==> src/rtl/agc_stim_sequencer.sv <==
// agc_stim_sequencer: divides SIM_CLK down to the AGC master CLOCK and drives
// NCH independently timed stimulus lines (delay / width / period / idle
// polarity). A run is bounded by RUN_LEN or stopped early by abort.
module agc_stim_sequencer #(
  parameter int NCH      = 8,
  parameter int CNT_W    = 32,
  parameter int CLK_HALF = 12,
  parameter int CHS_W    = 5
) (
  input  logic             SIM_CLK,
  input  logic             SIM_RST,
  input  logic             clk_en,
  input  logic             cfg_we,
  input  logic [CHS_W-1:0] cfg_ch,
  input  logic [2:0]       cfg_sel,
  input  logic [CNT_W-1:0] cfg_data,
  input  logic             start,
  input  logic             abort,
  output logic             CLOCK,
  output logic [NCH-1:0]   stim,
  output logic             busy,
  output logic             done,
  output logic             cfg_err
);

  // Channel states
  // state     | meaning
  // CH_IDLE   | no run in progress or channel off; line at POL
  // CH_WAIT   | counting DELAY before the first active edge
  // CH_ACTIVE | line at ~POL, counting WIDTH
  // CH_HOLD   | periodic gap, counting PERIOD-WIDTH
  // CH_DONE   | one-shot finished; line at POL until the run ends
  typedef enum logic [2:0] {
    CH_IDLE   = 3'd0,
    CH_WAIT   = 3'd1,
    CH_ACTIVE = 3'd2,
    CH_HOLD   = 3'd3,
    CH_DONE   = 3'd4
  } ch_state_e;

  localparam int               DIV_W    = (CLK_HALF > 1) ? $clog2(CLK_HALF) : 1;
  localparam logic [DIV_W-1:0] DIV_LAST = DIV_W'(CLK_HALF - 1);
  localparam logic [DIV_W-1:0] DIV_ONE  = DIV_W'(1);
  localparam logic [CNT_W-1:0] ONE      = CNT_W'(1);

  localparam logic [2:0] SEL_DELAY  = 3'd0;
  localparam logic [2:0] SEL_WIDTH  = 3'd1;
  localparam logic [2:0] SEL_PERIOD = 3'd2;
  localparam logic [2:0] SEL_MODE   = 3'd3;
  localparam logic [2:0] SEL_POL    = 3'd4;
  localparam logic [2:0] SEL_RUN    = 3'd5;

  logic [CNT_W-1:0] delay_q  [NCH];
  logic [CNT_W-1:0] width_q  [NCH];
  logic [CNT_W-1:0] period_q [NCH];
  logic [1:0]       mode_q   [NCH];
  logic [NCH-1:0]   pol_q, pol_d;
  logic [CNT_W-1:0] run_len_q;
  logic             cfg_err_q;

  logic [DIV_W-1:0] div_q;
  logic             clock_q;

  ch_state_e        st_q  [NCH];
  ch_state_e        st_d  [NCH];
  logic [CNT_W-1:0] cnt_q [NCH];
  logic [CNT_W-1:0] cnt_d [NCH];
  logic [CNT_W-1:0] timer_q, timer_d, timer_inc;
  logic             busy_q, busy_d, done_q, done_d;
  logic [NCH-1:0]   stim_q, stim_d;

  logic sel_ok, ch_ok, wr_ok, run_end;

  // RUN_LEN is global, so the channel index only matters for per-channel fields.
  assign sel_ok = (cfg_sel <= SEL_RUN);
  assign ch_ok  = (cfg_sel == SEL_RUN) || (32'(cfg_ch) < 32'(NCH));
  assign wr_ok  = cfg_we && !busy_q && !start && sel_ok && ch_ok;

  assign timer_inc = (timer_q == '1) ? timer_q : timer_q + ONE;
  assign run_end   = busy_q && (run_len_q != '0) && (timer_inc == run_len_q);

  // Next POL is needed by the stim register so a POL write shows up on the same edge.
  always_comb begin
    pol_d = pol_q;
    for (int i = 0; i < NCH; i++) begin
      if (wr_ok && cfg_sel == SEL_POL && cfg_ch == CHS_W'(i)) pol_d[i] = cfg_data[0];
    end
  end

  // Configuration register file and write-rejection flag.
  always_ff @(posedge SIM_CLK) begin
    if (SIM_RST) begin
      for (int i = 0; i < NCH; i++) begin
        delay_q[i]  <= '0;
        width_q[i]  <= '0;
        period_q[i] <= '0;
        mode_q[i]   <= 2'd0;
      end
      pol_q     <= '0;
      run_len_q <= '0;
      cfg_err_q <= 1'b0;
    end else begin
      cfg_err_q <= cfg_we && !wr_ok;
      pol_q     <= pol_d;
      if (wr_ok && cfg_sel == SEL_RUN) run_len_q <= cfg_data;
      for (int i = 0; i < NCH; i++) begin
        if (wr_ok && cfg_ch == CHS_W'(i)) begin
          case (cfg_sel)
            SEL_DELAY:  delay_q[i]  <= cfg_data;
            SEL_WIDTH:  width_q[i]  <= cfg_data;
            SEL_PERIOD: period_q[i] <= cfg_data;
            SEL_MODE:   mode_q[i]   <= cfg_data[1:0];
            default:    ;
          endcase
        end
      end
    end
  end

  // CLOCK divider; clk_en freezes both the count and the output level.
  always_ff @(posedge SIM_CLK) begin
    if (SIM_RST) begin
      div_q   <= '0;
      clock_q <= 1'b0;
    end else if (clk_en) begin
      if (div_q == DIV_LAST) begin
        div_q   <= '0;
        clock_q <= ~clock_q;
      end else begin
        div_q <= div_q + DIV_ONE;
      end
    end
  end

  // Run control and per-channel next state; abort has priority over run end.
  always_comb begin
    busy_d  = busy_q;
    done_d  = 1'b0;
    timer_d = timer_q;
    st_d    = st_q;
    cnt_d   = cnt_q;
    if (!busy_q) begin
      if (start) begin
        busy_d  = 1'b1;
        timer_d = '0;
        for (int i = 0; i < NCH; i++) begin
          if (mode_q[i] == 2'd1 || mode_q[i] == 2'd2) begin
            st_d[i]  = CH_WAIT;
            cnt_d[i] = delay_q[i];
          end
        end
      end
    end else if (abort || run_end) begin
      busy_d = 1'b0;
      done_d = !abort;
      for (int i = 0; i < NCH; i++) st_d[i] = CH_IDLE;
    end else begin
      timer_d = timer_inc;
      for (int i = 0; i < NCH; i++) begin
        case (st_q[i])
          CH_WAIT: begin
            if (cnt_q[i] == '0) begin
              if (width_q[i] != '0) begin
                st_d[i]  = CH_ACTIVE;
                cnt_d[i] = width_q[i] - ONE;
              end else if (mode_q[i] == 2'd2) begin
                st_d[i] = CH_HOLD;
              end else begin
                st_d[i] = CH_DONE;
              end
            end else begin
              cnt_d[i] = cnt_q[i] - ONE;
            end
          end
          CH_ACTIVE: begin
            if (cnt_q[i] == '0) begin
              // A period no longer than the width leaves no gap: stay active.
              if (mode_q[i] != 2'd2) begin
                st_d[i] = CH_DONE;
              end else if (period_q[i] > width_q[i]) begin
                st_d[i]  = CH_HOLD;
                cnt_d[i] = period_q[i] - width_q[i] - ONE;
              end
            end else begin
              cnt_d[i] = cnt_q[i] - ONE;
            end
          end
          CH_HOLD: begin
            // Zero-width periodic channels park here for the rest of the run.
            if (width_q[i] != '0) begin
              if (cnt_q[i] == '0) begin
                st_d[i]  = CH_ACTIVE;
                cnt_d[i] = width_q[i] - ONE;
              end else begin
                cnt_d[i] = cnt_q[i] - ONE;
              end
            end
          end
          default: ;
        endcase
      end
    end
    for (int i = 0; i < NCH; i++) begin
      stim_d[i] = (st_d[i] == CH_ACTIVE) ? ~pol_d[i] : pol_d[i];
    end
  end

  // Run/channel state registers with registered outputs.
  always_ff @(posedge SIM_CLK) begin
    if (SIM_RST) begin
      busy_q  <= 1'b0;
      done_q  <= 1'b0;
      timer_q <= '0;
      stim_q  <= '0;
      for (int i = 0; i < NCH; i++) begin
        st_q[i]  <= CH_IDLE;
        cnt_q[i] <= '0;
      end
    end else begin
      busy_q  <= busy_d;
      done_q  <= done_d;
      timer_q <= timer_d;
      stim_q  <= stim_d;
      st_q    <= st_d;
      cnt_q   <= cnt_d;
    end
  end

  assign CLOCK   = clock_q;
  assign stim    = stim_q;
  assign busy    = busy_q;
  assign done    = done_q;
  assign cfg_err = cfg_err_q;

endmodule

==> config.mk <==
export PLATFORM = ihp-sg13g2
export DESIGN_NAME = agc_stim_sequencer
export DESIGN_NICKNAME = d
export VERILOG_FILES = /design/src/rtl/agc_stim_sequencer.sv
export SDC_FILE = /design/constraint.sdc
export NUM_CORES = 2
export LEC_CHECK = 0
export BUFFER_PORTS_ARGS = -buffer_cell sg13g2_buf_2
export CAP_MARGIN = 20
export CORE_MARGIN = 20
export CORE_UTILIZATION = 55
export CTS_CLUSTER_DIAMETER = 40
export DETAILED_ROUTE_END_ITERATION = 7
export PLACE_DENSITY = 0.81
export SYNTH_ARGS = -nofsm -noshare
export SYNTH_HDL_FRONTEND = slang
export SYNTH_SLANG_ARGS = --single-unit
==> constraint.sdc <==
create_clock -name SIM_CLK -period 4.8 [get_ports SIM_CLK]
set_input_delay 0.48 -clock SIM_CLK [delete_from_list [all_inputs] [get_ports SIM_CLK]]
set_output_delay 0.48 -clock SIM_CLK [all_outputs]
set_load 0.03 [all_outputs]
Word-level counts from Yosys, hierarchy flattened
Memory sizes are Yosys's and may differ from the RTL's.
Cells that the tools add are included.
{"block": "word_totals", "register_bits": 368, "mem_bits_rw": 784, "in_bits": 46, "out_inout_bits": 12, "wordCells": 622, "memories": 4}
{"block": "op_classes", "n_addsub": 34, "n_lt_le_gt_ge": 10, "eq_ne": 112, "mux": 316, "bitwise": 43, "n_reduce_logical": 78}
{"memory": "delay_q", "depth": 8, "width": 32, "read_ports": 8, "rd_ports_with_merged_regs": 0, "wr": 8, "line_no": "53", "text": "logic [CNT_W-1:0] delay_q [NCH];"}
{"memory": "period_q", "depth": 8, "width": 32, "read_ports": 8, "rd_ports_with_merged_regs": 0, "wr": 8, "line_no": "55", "text": "logic [CNT_W-1:0] period_q [NCH];"}
{"memory": "width_q", "depth": 8, "width": 32, "read_ports": 8, "rd_ports_with_merged_regs": 0, "wr": 8, "line_no": "54", "text": "logic [CNT_W-1:0] width_q [NCH];"}
{"memory": "mode_q", "depth": 8, "width": 2, "read_ports": 8, "rd_ports_with_merged_regs": 0, "wr": 8, "line_no": "56", "text": "logic [1:0] mode_q [NCH];"}
{"cell": "$mux W32", "count": 92}
{"cell": "$mux W256", "count": 3}
{"cell": "$pmux W32 S3", "count": 8}
{"cell": "$sub A32 B1 Y32 const B", "count": 24}
{"cell": "$reduce_bool A32 Y1", "count": 9}
{"cell": "$gt A32 B32 Y1", "count": 8}
{"cell": "$logic_not A32 Y1", "count": 8}
{"cell": "$sub A32 B32 Y32", "count": 8}
{"cell": "$mux W3", "count": 72}
{"cell": "$mux W1", "count": 121}
{"cell": "$ne A4 B4 Y1 const B", "count": 24}
{"cell": "$eq A3 B2 Y1 const B", "count": 26}
{"cell": "$mux W24", "count": 3}
{"cell": "$pmux W3 S3", "count": 8}
{"cell": "$reduce_and A8 Y1", "count": 8}
{"cell": "$add A32 B1 Y32 const B", "count": 1}
{"cell": "$eq A32 B32 Y1", "count": 1}
{"cell": "$eq A32 B32 Y1 const B", "count": 1}
{"cell": "$ne A4 B1 Y1 const B", "count": 8}
{"cell": "$or A1 B1 Y1", "count": 32}
{"cell": "$eq A3 B1 Y1 const B", "count": 9}
{"cell": "$logic_and A1 B1 Y1", "count": 25}
{"cell": "$ne A3 B3 Y1 const B", "count": 8}
{"cell": "$eq A5 B3 Y1 const B", "count": 4}
{"cell": "other kinds (20)", "count": 82}

Longest topological paths before layout
{"block": "depth", "depth_word": 10, "mapped_depth": 30, "ltp_nobuf": 18}

Worst setup path after synthesis
Ideal clock, no wire load.
{"block": "synth_path", "path_type": "flip-flop to flip-flop", "start": "mem width_q[5][1] (netlist: width_q[1][33])", "end": "reg cnt_q[91] in the netlist's numbering", "setup_ns": 0.124, "arrival_ns": 3.130, "t_required_ns": 4.676, "setup_slack_ns": 1.546, "path_stages_with_launch": 30, "path_buffers": 12, "period_less_slack_ns": 3.254, "path_cell_list": "dfrbpq_1 buf_16 nor4_2 nand4_1 buf_2 or4_1 buf_4 nor4_2 nor2b_2 nand4_1 or3_1 buf_4 or4_1 buf_4 or3_1 buf_4 or3_1 buf_4 nor3_2 nand3b_1 buf_4 o21ai_1 nand4_1 buf_4 nand2_2 buf_8 buf_16 buf_16 nand2_2 a21oi_2"}
{"item": "start, declared", "line_no": "54"}
{"item": "end signal, assigned", "line_no": "225", "text": "cnt_q <= cnt_d;"}
{"item": "end, declared", "line_no": "66", "text": "logic [CNT_W-1:0] cnt_q [NCH];"}

Final worst setup path
{"block": "layout_path", "start": "reg timer_q[0]", "end": "reg cnt_q[109] in the netlist's numbering"}
{"block": "layout_via", "elab_chain_cells": 7, "word_cells_on_any_way": 8, "classes_between": "add/sub (1); eq/ne (3); mux (1); reduce/logical (3)"}
{"item": "start, declared", "line_no": "68", "text": "logic [CNT_W-1:0] timer_q, timer_d, timer_inc;"}
{"item": "start signal, assigned", "line_no": "222", "text": "timer_q <= timer_d;"}
{"item": "$add A32 B1 Y32 or $eq A32 B32 Y1 (tied branches)", "line_no": "79", "text": "assign timer_inc = (timer_q == '1) ? timer_q : timer_q + ONE;"}
{"item": "$mux W32 *", "line_no": "79"}
{"item": "$eq A32 B32 Y1 *", "line_no": "80", "text": "assign run_end = busy_q && (run_len_q != '0) && (timer_inc == run_len_q);"}
{"item": "$logic_and A1 B1 Y1 *", "line_no": "80"}
{"item": "$logic_or A1 B1 Y1 *", "line_no": "153", "text": "end else if (abort || run_end) begin"}
{"item": "$ne A2 B2 Y1 (no source line) *"}
{"item": "$reduce_and A8 Y1 (no source line) *"}
Mark *: on every way between the ends. The rest lies on a longest branch, timed or not.
A chain may end at the register's enable or synchronous reset.

==> impl_metrics.yaml <==
layout:
  regArea_sq_um: 56400
  antenna_cells: 0
  stdcell_count: 11800
  drive_gt1_frac: 0.0584
  area_delta_synth_final_pct: 14.4
  nets: 11700
  fillCellCount: 12800
  multi_input_area_sq_um: 73600
detailed_routing:
  dr_wl_metal4_microns: 25100
  first_iter_violations: 5741
  routedWlPerCell_microns: 27.6
  via_count: 76000
  first_pass_iters: 6
  detail-route-antenna-nets: 0
  vias_per_cell: 6.43
  wl_metal3_microns: 142000
  drc_errors: 0
  drt-metal2-wl_microns: 158000
  wirelength_microns: 326000
placed_design:
  routabilityCongestion: 0.513
  post-place-ws_ns: 0.292
  dpl.hpwl_microns: 244000
  dp.cells: 11300
  io_buffers: 57
pwr:
  p_sw_frac: 0.172
  comb_power_share: 0.033
  power-per-cell-area_nw_per_um2: 185
  intPower_uw: 25500
  p_clk_frac: 0.541
  p_switching_uw: 5280
  vdd_drop_max_mv: 10.7
  seq_power_share: 0.426
  p_leak_uw: 7.14
die:
  fp.dieH_microns: 554
  core_area_sq_um: 262000
  initial_core_util: 0.554
  io_pins: 58
  die_x_microns: 554
  die_area_sq_um: 307000
  taps: 0
  rows: 135
timing:
  fin_ws_ns: 0.396
  drv_fanout: 1
  period_share: 0.918
  fmax_mhz: 227
  clock_skew_ns: 0.0586
  hold_viol: 0
  tightest_slew_ns: 0.927
  fin_setup_tns_ns: 0
  final-setup-viol-count: 0
  relSlewSlack: 0.630
  final.min_clock_period_ns: 4.40
  slew_violations: 0
  rsz0062_at_grt: "no"
global_route:
  grt_max_degree: 17
  grt_pass1_vias: 71400
  grt_pass1_wl_microns: 499000
  metal2_usage: 0.322
  busiest_layer: "Metal2"
  grt_use_metal4: 0.00926
  grtUsagemetal3: 0.210
  grt_overflow: 0
  grt_use_total: 0.133
  antenna_found_initial: 3
clocking:
  clk_latency_ns: 0.47
  cts_tree: "done"
  cts_inserted_buffers: 342
  clock_path_buffers: 4
  cts.sinks: 1152
  path_clk_slew_ns: 0.02
  htreeDepth: 6
  root_buffer: "buf_16"
yosys:
  yosys_warnings: 1
  ys_types: 39
  synth_area_per_cell_sq_um: 13.5
  netlist_instances: 10800
  synth_area_sq_um: 145000
  synth_seq_area_share: 0.389
  ys_ff_latch: 1152
worst_setup_path:
  cp.arrival_ns: 4.69
  end_kind: "register"
  required_ns: 5.09
  cp_max_fo: 8
  critPathKind: "register to register"
  start_kind: "register"
outcome:
  status: "finished, violations left"
  violations: "max-fanout violations"
hold_path:
  hp-class: "input port to register"
job:
  cap_violations: 0
Yosys cell counts, drive strengths merged:
cell type,n,area share
nor3,439,0.029
inv,344,0.013
a221oi,164,0.016
mux2,106,0.013
and4,27,0.0027
nand3b,54,0.0047
o21ai,1115,0.070
and3,23,0.0020
dfrbpq,1152,0.39
nor2,633,0.032
tiehi,1,0.000050
buf,1586,0.092
a21oi,918,0.058
or4,43,0.0043
xor2,190,0.019
nand2b,300,0.019
a22oi,180,0.013
a21o,240,0.021
nand2,1920,0.096
and2,139,0.0087
nor2b,295,0.019
xnor2,417,0.042
or2,107,0.0067
nand4,67,0.0050
nand3,166,0.010
or3,45,0.0039
nor4,127,0.012
critical path, cell delays in order, from the launching register on:
cell and delay (ns):
dfrbpq_1 0.25, nand4_1 0.24, nor4_2 0.22, and4_1 0.23
nand4_1 0.13, buf_4 0.12, nor4_2 0.25, nand2_2 0.24
buf_1 0.21, buf_1 0.14, a21oi_1 0.08, or4_1 0.11
nor4_1 0.05, a21oi_1 0.23, and2_1 0.31, buf_1 0.31
nor2_1 0.12, a21oi_1 0.31, buf_1 0.24, buf_1 0.20
o21ai_1 0.08, a22oi_1 0.10, nor2_1 0.04
final timing paths:
| path | startpoint | to | slack (ns) | cells past startpoint |
|---|---|---|---|---|
| setup / recovery | timer_q[0] | cnt_q[109] | 0.40 | 22 |
| hold / removal | cfg_data[6] | width_q[0][38] | 0.23 | 3 |
| hold reg to reg | period_q[0][92] | period_q[0][92] | 0.29 | 2 |
| setup reg to reg | timer_q[0] | cnt_q[109] | 0.40 | 22 |
power groups by stage:
stage | sequential (uW) | clock, uW | combinational [uW]
after floorplan | 13200 | 0 | 697
after global placement | 13200 | 0 | 942
after detailed placement | 13200 | 0 | 960
after CTS | 13100 | 16600 | 974
after global routing | 13100 | 17100 | 1110
final | 13100 | 16700 | 1010
layer usage:
| layer | vias up | share of wire |
|---|---|---|
| Metal1 | 37100 | - |
| Metal2 | 34900 | 0.48 |
| Metal3 | 3802 | 0.44 |
| Metal4 | 85 | 0.077 |
| Metal5 | - | 0.0030 |
registers in the layout, indices dropped and copies added, names as in the netlist:
signal,flops
cnt_q,256
delay_q,256
period_q,256
width_q,256
run_len_q,32
timer_q,32
st_q,24
mode_q,16
pol_q,8
stim,8
div_q,4
CLOCK,1
busy,1
cfg_err,1
done,1
placed cells by master (no fill, tap or decap), types with 298 or more instances in the layout:
cell type  instances
buf_16           373
dfrbpq_1        1152
nor3_1           415
buf_1            836
xnor2_1          417
a21oi_1          901
nand2_1         1913
tiehi           1152
o21ai_1         1115
nor2_1           606
nand2b_1         298
inv_1            384
cell type report:
class / instances / area share
Clock buffer: 422 / 0.109
Clock inverter: 117 / 0.00541
Inverter: 344 / 0.0113
Multi-Input combinational cell: 7715 / 0.443
Sequential cell: 1152 / 0.340
Tie cell: 1152 / 0.0503
Timing Repair Buffer: 917 / 0.0414
kinds of logic (layout without fill, tap and decap cells):
group / after synthesis / count (layout) / synth area share
AOI/OAI and AO/OA: 2617 / 2617 / 0.178
xor gates and xnor gates: 607 / 607 / 0.0607
buffers and inverters: 1930 / 1800 / 0.104
DFF: 1152 / 1152 / 0.389
muxes: 106 / 106 / 0.0132
other: 1 / 1152 / 0.0000500
and+or+nand+nor: 4385 / 4385 / 0.255
stage by stage:
stage	area, sq um	total power, uW	hold WS (ns)	util
3_3_place_gp	147000	14100	0.281	0.561
6_report	166000	30800	0.233	0.634
2_1_floorplan	154000	13900	0.270	-
3_5_place_dp	147000	14100	0.285	0.561
4_1_cts	166000	30700	0.0690	0.634
5_1_grt	166000	31300	0.00759	0.634
timing repair:
| action | in CTS | in global routing |
|---|---|---|
| hold buffers | 0 | 1 |
| setup buffers | 0 | 8 |
| endpoints found under the setup margin | 0 | 91 |
| gates resized for setup | 0 | 2 |
| endpoints found under the hold margin | 0 | 1 |
Power figures use the tool's default switching activity.
